<file path="src/rtl/lia_regs_pkg.sv">
// Register map, control/status bit positions and FSM state type for the lock-in register bank.
// Latency: none (declarations only).
// Backpressure: none (declarations only).
package lia_regs_pkg;

  // Word addresses of the global registers
  localparam int ADDR_CTRL     = 0;
  localparam int ADDR_STATUS   = 1;
  localparam int ADDR_GAIN     = 2;
  localparam int ADDR_DAC_GAIN = 3;
  localparam int ADDR_DAC_DIV  = 4;

  // Per-channel block: CH_BASE + CH_STRIDE*c + offset
  localparam int CH_BASE   = 8;
  localparam int CH_STRIDE = 4;
  localparam int CH_INCR   = 0;
  localparam int CH_OFFS   = 1;
  localparam int CH_X      = 2;
  localparam int CH_Y      = 3;

  // CTRL bits (write-one, self-clearing)
  localparam int CTRL_COMMIT    = 0;
  localparam int CTRL_SNAP      = 1;
  localparam int CTRL_IMMEDIATE = 2;

  // STATUS bits
  localparam int STAT_COMMIT_PEND = 0;
  localparam int STAT_SNAP_PEND   = 1;
  localparam int STAT_SNAP_VALID  = 2;

  typedef enum logic {
    ST_IDLE = 1'b0,
    ST_PEND = 1'b1
  } tick_state_t;

endpackage

</file>
<file path="src/rtl/lia_tick_fsm.sv">
// Defers a request until the next sample tick (or fires at once when immediate), exposing a pending flag.
// Latency: fire is combinational in the cycle of the tick (or immediate request); pend follows one cycle after req.
// Backpressure: none; requests arriving while pending merge into the outstanding one.
module lia_tick_fsm
  import lia_regs_pkg::*;
(
  input  logic clk,
  input  logic rst,
  input  logic req,
  input  logic immediate,
  input  logic tick,
  output logic fire,
  output logic pend
);

  tick_state_t state, state_nxt;

  // State register, synchronous reset back to idle
  always_ff @(posedge clk) begin
    if (rst) state <= ST_IDLE;
    else     state <= state_nxt;
  end

  // Next state and fire decode; an immediate request overrides any pending one
  always_comb begin
    state_nxt = state;
    fire      = 1'b0;
    pend      = (state == ST_PEND);
    if (req && immediate) begin
      fire      = 1'b1;
      state_nxt = ST_IDLE;
    end else begin
      case (state)
        ST_IDLE: if (req) state_nxt = ST_PEND;
        ST_PEND: if (tick) begin
          fire      = 1'b1;
          state_nxt = ST_IDLE;
        end
        default: state_nxt = ST_IDLE;
      endcase
    end
  end

endmodule

</file>
<file path="src/rtl/lia_ctrl_regbank.sv">
// Avalon-MM register bank: shadowed per-channel DDS phase regs committed on a tick, X/Y snapshots, gain/DAC controls.
// Latency: read data 1 cycle after avs_read; direct controls update the cycle after the write; commits land on the tick edge.
// Backpressure: none; one read and/or one write accepted every cycle, no waitrequest.
module lia_ctrl_regbank #(
  parameter int N_CH    = 8,
  parameter int PHASE_W = 20,
  parameter int LIA_W   = 16,
  parameter int GAIN_W  = 6,
  parameter int DAC_W   = 8,
  parameter int ADDR_W  = 7
) (
  input  logic                      clk_clk,
  input  logic                      reset_reset,
  input  logic [ADDR_W-1:0]         avs_address,
  input  logic                      avs_read,
  input  logic                      avs_write,
  input  logic [31:0]               avs_writedata,
  output logic [31:0]               avs_readdata,
  output logic                      avs_readdatavalid,
  input  logic                      sample_tick,
  input  logic [N_CH*LIA_W-1:0]     lia_x_in,
  input  logic [N_CH*LIA_W-1:0]     lia_y_in,
  output logic [N_CH*PHASE_W-1:0]   phase_incr_out,
  output logic [N_CH*PHASE_W-1:0]   phase_offs_out,
  output logic [GAIN_W-1:0]         gain_ctrl_export,
  output logic [DAC_W-1:0]          dac_gain_export,
  output logic [DAC_W-1:0]          dac_div_export,
  output logic                      commit_pulse
);

  import lia_regs_pkg::*;

  logic [N_CH-1:0][PHASE_W-1:0] incr_sh, offs_sh, incr_act, offs_act;
  logic [N_CH-1:0][LIA_W-1:0]   x_snap, y_snap;
  logic [GAIN_W-1:0]            gain_q;
  logic [DAC_W-1:0]             dac_gain_q, dac_div_q;
  logic                         snap_valid;

  logic wr_ctrl, commit_req, snap_req;
  logic commit_fire, commit_pend, snap_fire, snap_pend;
  logic [N_CH-1:0] wr_incr, wr_offs;
  logic [31:0] ch_rd [N_CH];
  logic [31:0] rd_mux;
  logic        unused_wdata;

  // Upper write-data bits beyond each field width are intentionally dropped
  assign unused_wdata = ^avs_writedata;

  assign wr_ctrl    = avs_write && (avs_address == ADDR_W'(ADDR_CTRL));
  assign commit_req = wr_ctrl && avs_writedata[CTRL_COMMIT];
  assign snap_req   = wr_ctrl && avs_writedata[CTRL_SNAP];

  lia_tick_fsm u_commit_fsm (
    .clk       (clk_clk),
    .rst       (reset_reset),
    .req       (commit_req),
    .immediate (avs_writedata[CTRL_IMMEDIATE]),
    .tick      (sample_tick),
    .fire      (commit_fire),
    .pend      (commit_pend)
  );

  lia_tick_fsm u_snap_fsm (
    .clk       (clk_clk),
    .rst       (reset_reset),
    .req       (snap_req),
    .immediate (1'b0),
    .tick      (sample_tick),
    .fire      (snap_fire),
    .pend      (snap_pend)
  );

  // Per-channel address decode: write enables and a zero-unless-hit read word
  for (genvar c = 0; c < N_CH; c++) begin : g_ch
    localparam int BASE = CH_BASE + CH_STRIDE * c;
    logic hit_incr, hit_offs, hit_x, hit_y;
    assign hit_incr   = (avs_address == ADDR_W'(BASE + CH_INCR));
    assign hit_offs   = (avs_address == ADDR_W'(BASE + CH_OFFS));
    assign hit_x      = (avs_address == ADDR_W'(BASE + CH_X));
    assign hit_y      = (avs_address == ADDR_W'(BASE + CH_Y));
    assign wr_incr[c] = avs_write && hit_incr;
    assign wr_offs[c] = avs_write && hit_offs;
    assign ch_rd[c]   = hit_incr ? 32'(incr_sh[c]) :
                        hit_offs ? 32'(offs_sh[c]) :
                        hit_x    ? 32'(signed'(x_snap[c])) :
                        hit_y    ? 32'(signed'(y_snap[c])) : 32'd0;
  end

  // Register file: shadows, active phase regs (loaded from pre-write shadows), snapshots, direct controls
  always_ff @(posedge clk_clk) begin
    if (reset_reset) begin
      incr_sh      <= '0;
      offs_sh      <= '0;
      incr_act     <= '0;
      offs_act     <= '0;
      x_snap       <= '0;
      y_snap       <= '0;
      gain_q       <= '0;
      dac_gain_q   <= '0;
      dac_div_q    <= '0;
      snap_valid   <= 1'b0;
      commit_pulse <= 1'b0;
    end else begin
      if (avs_write && avs_address == ADDR_W'(ADDR_GAIN))     gain_q     <= avs_writedata[GAIN_W-1:0];
      if (avs_write && avs_address == ADDR_W'(ADDR_DAC_GAIN)) dac_gain_q <= avs_writedata[DAC_W-1:0];
      if (avs_write && avs_address == ADDR_W'(ADDR_DAC_DIV))  dac_div_q  <= avs_writedata[DAC_W-1:0];
      for (int c = 0; c < N_CH; c++) begin
        if (wr_incr[c]) incr_sh[c] <= avs_writedata[PHASE_W-1:0];
        if (wr_offs[c]) offs_sh[c] <= avs_writedata[PHASE_W-1:0];
      end
      if (commit_fire) begin
        incr_act <= incr_sh;
        offs_act <= offs_sh;
      end
      commit_pulse <= commit_fire;
      if (snap_fire) begin
        x_snap     <= lia_x_in;
        y_snap     <= lia_y_in;
        snap_valid <= 1'b1;
      end else if (snap_req) begin
        snap_valid <= 1'b0;
      end
    end
  end

  // Readback mux; CTRL and unmapped addresses fall through to zero
  always_comb begin
    rd_mux = 32'd0;
    if (avs_address == ADDR_W'(ADDR_STATUS)) begin
      rd_mux[STAT_COMMIT_PEND] = commit_pend;
      rd_mux[STAT_SNAP_PEND]   = snap_pend;
      rd_mux[STAT_SNAP_VALID]  = snap_valid;
    end else if (avs_address == ADDR_W'(ADDR_GAIN)) begin
      rd_mux = 32'(gain_q);
    end else if (avs_address == ADDR_W'(ADDR_DAC_GAIN)) begin
      rd_mux = 32'(dac_gain_q);
    end else if (avs_address == ADDR_W'(ADDR_DAC_DIV)) begin
      rd_mux = 32'(dac_div_q);
    end
    for (int c = 0; c < N_CH; c++) rd_mux = rd_mux | ch_rd[c];
  end

  // Registered read response, exactly one cycle after the strobe
  always_ff @(posedge clk_clk) begin
    if (reset_reset) begin
      avs_readdata      <= 32'd0;
      avs_readdatavalid <= 1'b0;
    end else begin
      avs_readdatavalid <= avs_read;
      avs_readdata      <= avs_read ? rd_mux : 32'd0;
    end
  end

  assign phase_incr_out   = incr_act;
  assign phase_offs_out   = offs_act;
  assign gain_ctrl_export = gain_q;
  assign dac_gain_export  = dac_gain_q;
  assign dac_div_export   = dac_div_q;

endmodule
</file>
<file path="config.mk">
export PLATFORM = asap7
export DESIGN_NAME = lia_ctrl_regbank
export DESIGN_NICKNAME = d
export VERILOG_FILES = /design/src/rtl/lia_regs_pkg.sv /design/src/rtl/lia_tick_fsm.sv /design/src/rtl/lia_ctrl_regbank.sv
export SDC_FILE = /design/constraint.sdc
export NUM_CORES = 2
export LEC_CHECK = 0
export BUFFER_PORTS_ARGS = -buffer_cell BUFx2_ASAP7_75t_R
export CORE_MARGIN = 1.2
export CORE_UTILIZATION = 58
export CORNER = TC
export CTS_CLUSTER_DIAMETER = 5
export DETAILED_ROUTE_END_ITERATION = 8
export MAX_ROUTING_LAYER = M5
export PLACE_DENSITY = 0.91
export SLEW_MARGIN = 20
export SYNTH_ARGS = -nofsm -noshare
export SYNTH_HDL_FRONTEND = slang
export SYNTH_SLANG_ARGS = --single-unit
</file>
<file path="constraint.sdc">
# times in ps, capacitances in fF
create_clock -name clk_clk -period 368 [get_ports clk_clk]
set_input_delay 36.8 -clock clk_clk [delete_from_list [all_inputs] [get_ports clk_clk]]
set_output_delay 36.8 -clock clk_clk [all_outputs]
set_load 1 [all_outputs]
</file>
# [Word level (Yosys, flattened, before mapping)]
# Index checks and enable logic that the tools add are counted.
[totals] reg_bits=955 latch_bits=0 mem_bits_rw=0 mem_bits_ro=0 inputBits=300 output_inout_bits=376 n_memories=0
[classes] n_addsub=0 multipliers=0 n_div=0 magnitude_cmp=0 n_eq_ne=36 n_shift=0 mux=48 n_bitwise=11 reduce_logical=27
[op_table] op="$mux W32" count=34
[op_table] op="$or A32 B32 Y32" count=8
[op_table] op="$eq A7 B5 Y1 const B" count=16
[op_table] op="$eq A7 B4 Y1 const B" count=8
[op_table] op="$eq A7 B6 Y1 const B" count=8
[op_table] op="$mux W29" count=1
[op_table] op="$logic_and A1 B1 Y1" count=23
[op_table] op="$eq A7 B2 Y1 const B" count=2
[op_table] op="$mux W1" count=9
[op_table] op="$mux W8" count=1
[op_table] op="$eq A7 B1 Y1 const B" count=1
[op_table] op="$eq A7 B3 Y1 const B" count=1
[op_table] op="$logic_not A7 Y1" count=1
[op_table] op="$pmux W1 S2" count=2
[op_table] op="$reduce_or A2 Y1" count=2
[op_table] op="$mux W3" count=1
[op_table] op="$not A1 Y1" count=3
[op_table] op="$reduce_bool A2 Y1" count=1

# [Longest topological paths before layout]
[logic_depth] ltp_word=13 depth_mapped=11 ltp_nobuf=6

# [Modules after synthesis]
# From an unflattened synthesis, not the netlist that was laid out.
[hier_totals] cells_unflattened=4366 hier_area_um2=596.439
[by_module_without_submodules] module="lia_ctrl_regbank" n_inst=1 cells_per_inst=4356 area_each_um2=594.951
[by_module_without_submodules] module="lia_tick_fsm" n_inst=2 cells_per_inst=5 area_each_um2=0.744

# [Worst setup path after synthesis]
# Ideal clock, no wire load.
[synth_timing] kind="input to register" from="input port avs_address[3]" to="register avs_readdata[15]" setup_ps=20.0 arrival_time_ps=289.9 t_required_ps=348.0 slack_ps=58.1 cell_stages=8 path_buffers=3 cell_sequence="BUFx4f BUFx2 OR4x1 BUFx3 OR3x1 OA211x2 NAND3x2 OA31x2"
[synth_between] elab_chain_cells=13
[synth_rtl] item="start: declaration" line="lia_ctrl_regbank.sv:14" source="input logic [ADDR_W-1:0] avs_address,"
[synth_rtl] item="$eq A7 B4 Y1" line="lia_ctrl_regbank.sv:80" source="assign hit_y = (avs_address == ADDR_W'(BASE + CH_Y));"
[synth_rtl] item="$mux W32" line="lia_ctrl_regbank.sv:86" source="hit_y ? 32'(signed'(y_snap[c])) : 32'd0;"
[synth_rtl] item="$mux W32" line="lia_ctrl_regbank.sv:85" source="hit_x ? 32'(signed'(x_snap[c])) :"
[synth_rtl] item="$mux W32" line="lia_ctrl_regbank.sv:84" source="hit_offs ? 32'(offs_sh[c]) :"
[synth_rtl] item="$mux W32" line="lia_ctrl_regbank.sv:83" source="assign ch_rd[c] = hit_incr ? 32'(incr_sh[c]) :"
[synth_rtl] item="$or A32 B32 Y32 (7 in series)" line="lia_ctrl_regbank.sv:140" source="for (int c = 0; c < N_CH; c++) rd_mux = rd_mux | ch_rd[c];"
[synth_rtl] item="$or A32 B32 Y32 (*)" line="lia_ctrl_regbank.sv:140"
[synth_rtl] item="end signal: assignment" line="lia_ctrl_regbank.sv:150" source="avs_readdata <= avs_read ? rd_mux : 32'd0;"
[synth_rtl] item="end: declaration" line="lia_ctrl_regbank.sv:18" source="output logic [31:0] avs_readdata,"
# Mark *: on every way between the ends. The rest lies on a longest branch, timed or not.
# A chain may end at the register's enable or synchronous reset.

# [Worst setup path after layout]
[layout_timing] from="register u_snap_fsm.state (netlist: u_snap_fsm.pend)" to="register x_snap[123] (netlist bit)"
[layout_between] elab_chain_cells=1
[layout_rtl] item="start: declaration" line="lia_tick_fsm.sv:16" source="tick_state_t state, state_nxt;"
[layout_rtl] item="start signal: assignment" line="lia_tick_fsm.sv:21" source="else state <= state_nxt;"
[layout_rtl] item="$mux W1" line="lia_tick_fsm.sv:33" source="case (state)"
[layout_rtl] item="end signal: assignment" line="lia_ctrl_regbank.sv:117" source="x_snap <= lia_x_in;"
[layout_rtl] item="end: declaration" line="lia_ctrl_regbank.sv:34" source="logic [N_CH-1:0][LIA_W-1:0] x_snap, y_snap;"
# No other way between the ends.

==> impl_metrics.tcl <==
set metrics [dict create \
    utilization 0.739 \
    cts_tree "done" \
    worst_skew_pair.late_latency_ps 123 \
    finish.net_count 6018 \
    n_fill_cell 3453 \
    power_switching_share 0.242 \
    synthXorXnorAreaFrac 0 \
    setup-violations-final 0 \
    p_int_w 0.00559 \
    chipWidth_um 34.5 \
    hpwl_mm 15.5 \
    finClkSkew_ps 19.6 \
    grt_first_pass_wirelength_mm 33.5 \
    worst_hold_path.endpoint "y_snap[70]" \
    simple_gate_share_of_the_synthesized_area 0.179 \
    final-hold-violation-count 0 \
    fin_hold_ws_ps 1.70 \
    period_minus_slack_ps 353 \
    reg2reg_slack_ps 15 \
    startpoint "u_snap_fsm.pend" \
    timing.reg2reg.worst_path_depth 7 \
    numPortBuffers 663 \
    syn_area_um2 596 \
    pwr_density_cell_nw_per_um2 9790 \
    placed_cells_incl_taps 4986 \
    async_reset_ff_frac 0 \
    crit_end_category "flip-flop" \
    top_level_port_count 676 \
    drt_first_iter_violations 2764 \
    layout-drive-gt1-share 0.541 \
    yosys.area_share.adder 0 \
    synth-main-ff-cell "DFFHQNx1" \
    antennaDiodeCount 0 \
    postCtsSetupBuffers 0 \
    postSynthAreaPerCell_um2 0.139 \
    number_of_standard_cells_in_the_final_layout_excluding_fillers 6105 \
    hp-class "in -> reg" \
    setup-tns-final_ps 0 \
    worst_r2r_endpoint "x_snap[123]" \
    rsz_0062_raised_after_global_routing "no" \
    drt-m2-wl_mm 6.12 \
    timing.hold.worst_path_depth 5 \
    run_status "complete, no violations" \
    maximum_number_of_pins_on_one_net_before_global_route_repair 137 \
    detail-route-antenna-nets 0 \
    grt_use_total 0.309 \
    dominant_combinational_cell_family_by_area_after_synthesis "compound AO/OA/AOI/OAI gates" \
    worst_ep_arrival_time_ps 454 \
    core_area_um2 1020 \
    placement_rows 118 \
    timing.setup.critical_path_class "reg -> reg" \
    cts.sinks 944 \
    max_cap_viol_count 0 \
    ys_warn_count 1 \
    cts-htree-levels 3 \
    timing.fmax_mhz 2830 \
    combPwrFrac 0.053 \
    seq_power_share 0.418 \
    cp_data_required_time_ps 469 \
    tritoncts.num_buffers 105 \
    multiInputGateArea_um2 268 \
    detailroute.wirelength.m3_mm 11.5 \
    synth_cell_types 41 \
    start_kind "flip-flop" \
    routabilityCongestion 0.868 \
    routed_wire_length_per_instance_um 4.07 \
    crit_path_max_fanout 110 \
    synth_nets 4598 \
    area_growth_pct 26.4 \
    clock_power_share 0.529 \
    layout_worst_path_cycle_share 0.959 \
    area.sequential_um2 275 \
    die_h_um 34.5 \
    routed_wl_mm 24.9 \
    cts_repair_resize_count 0 \
    worst_setup_hold_path_clk_slew_ps 17 \
    relSlewSlack 0.336 \
    initial_cell_density_of_the_core 0.585 \
    m4_length_mm 5.00 \
    detailroute.via_count 56371 \
    globalRoute.totalOverflow 0 \
    final_max_slew_viol_count 0 \
    leakagePower_nw 806 \
    synth_cells 4298 \
    min_from "lia_y_in[70]" \
    die-area_um2 1190 \
    post-route-drc-count 0 \
    cts.root.buffer_cell "BUFx8" \
    synth_sequential_area_ratio 0.462 \
    net-switching-power_w 0.00179 \
    synth_compound_gate_area_share 0.270 \
    postLayoutCellArea_um2 754 \
    max-clock-path-buffers 3 \
    critical_path.reg2reg.startpoint "u_snap_fsm.pend" \
    grt_pass1_vias 47289 \
    vias_per_cell 9.23 \
    worst_ir_drop_vdd_mv 6.22 \
    placement.cell_area_um2 637 \
    ys_seq_elements 944 \
    drt_pass1_iterations 7 \
    worstMarginPinSlew_ps 212 \
]
worst max-delay path, stage by stage (launching register included):
cell	delay (ps)
DFFHQNx1	54
INVx1	18
NAND2x1	14
BUFx6f	30
BUFx10	44
NAND2x1	50
OA211x2	38
BUFx2	20
layout make-up:
type | count | share of cell area
Multi-Input combinational cell | 2509 | 0.355
Tap cell | 296 | 0.0115
Clock inverter | 57 | 0.0135
Clock buffer | 141 | 0.0518
Timing Repair Buffer | 1748 | 0.179
Sequential cell | 944 | 0.365
Inverter | 410 | 0.0239
synthesized netlist by cell type, drive strengths merged (11+ instances only):
cell type,instances,area (um2)
OA33,36,5.25
OA21,14,1.43
OAI22,82,12.0
AND5,13,1.52
OR2,41,3.67
OA211,949,111
INV,410,18.0
NAND3,13,2.22
OR5,11,1.28
OR3,91,7.99
OA222,13,2.27
OR4,36,3.67
NAND2,925,80.9
AND4,12,1.22
OA31,14,3.06
BUF,435,35.2
DFFHQN,944,275
AO21,58,5.07
NOR2,18,1.69
OA22,95,13.9
AO32,12,1.40
AND2,20,1.75
AOI21,12,1.40
power by group through the flow:
stage | Sequential (W) | Clock, W | Combinational, W
2_1_floorplan | 0.00317 | 0 | 0.000139
3_3_place_gp | 0.00317 | 0 | 0.000231
3_5_place_dp | 0.00317 | 0 | 0.000232
4_1_cts | 0.00309 | 0.00383 | 0.000352
5_1_grt | 0.00308 | 0.00396 | 0.000384
6_report | 0.00308 | 0.00391 | 0.000388
sequential cells by signal, summed over array words and instances, names as in the netlist, 21 cells and up:
| signal | cells |
|---|---|
| phase_incr_out | 160 |
| phase_offs_out | 160 |
| avs_readdata | 21 |
| incr_sh | 160 |
| x_snap | 128 |
| offs_sh | 160 |
| y_snap | 128 |
cells by family (layout without fill, tap and decap cells):
kind of cell	after synthesis	in the layout
buffers and inverters	845	2356
AO/OA/AOI/OAI	1320	1320
flip-flops	944	944
AND/OR/NAND/NOR	1189	1189
worst max-delay path by stage:
stage | to | slack [ps] | depth (start not counted)
after CTS | avs_readdata[24] | 80 | 2
after global placement | phase_incr_out[27] | 12 | 8
after floorplan | avs_readdata[15] | 58 | 8
final | x_snap[123] | 15 | 7
after detailed placement | phase_offs_out[78] | 7 | 9
after global routing | y_snap[21] | 18 | 7
through the flow:
stage | total power, W | setup slack [ps]
6_report | 0.00738 | 15.0
4_1_cts | 0.00727 | 80.2
5_1_grt | 0.00743 | 18.3
3_5_place_dp | 0.00340 | 7.26
3_3_place_gp | 0.00340 | 12.3
2_1_floorplan | 0.00331 | 58.1
placed cells by master (no fill, tap or decap), types with 12 or more instances in the layout:
master       n
BUFx16f     96
OAI22x1     82
BUFx10      18
AND2x2      20
BUFx6f      57
OA31x2      14
OR2x2       40
OA21x2      14
OA222x2     13
OA22x2      95
NAND2x1    925
INVx5       12
OA33x2      36
DFFHQNx1   944
NAND3x1     12
AO21x1      58
AOI21x1     12
INVx3       19
BUFx3       98
NOR2x1      16
INVx1      405
OR3x1       89
AND5x1      13
OR4x1       36
BUFx2     1593
AO32x1      12
AND4x1      12
OA211x2    949
layer usage:
metal | vias up | share of wire | GRT usage
M5 | 0 | 0.092 | 0.113
M7 | - | 0 | -
M6 | 0 | 0 | -
M2 | 27782 | 0.25 | 0.461
M3 | 8706 | 0.46 | 0.481
M4 | 1960 | 0.20 | 0.113
M1 | 17923 | - | -
repair_timing:
item                                    in CTS  in global routing
hold endpoints to repair                   522                  6
hold buffers                               918                  3
endpoints found under the setup margin       0                  0
No activity file was read; power rests on OpenSTA's default activity.
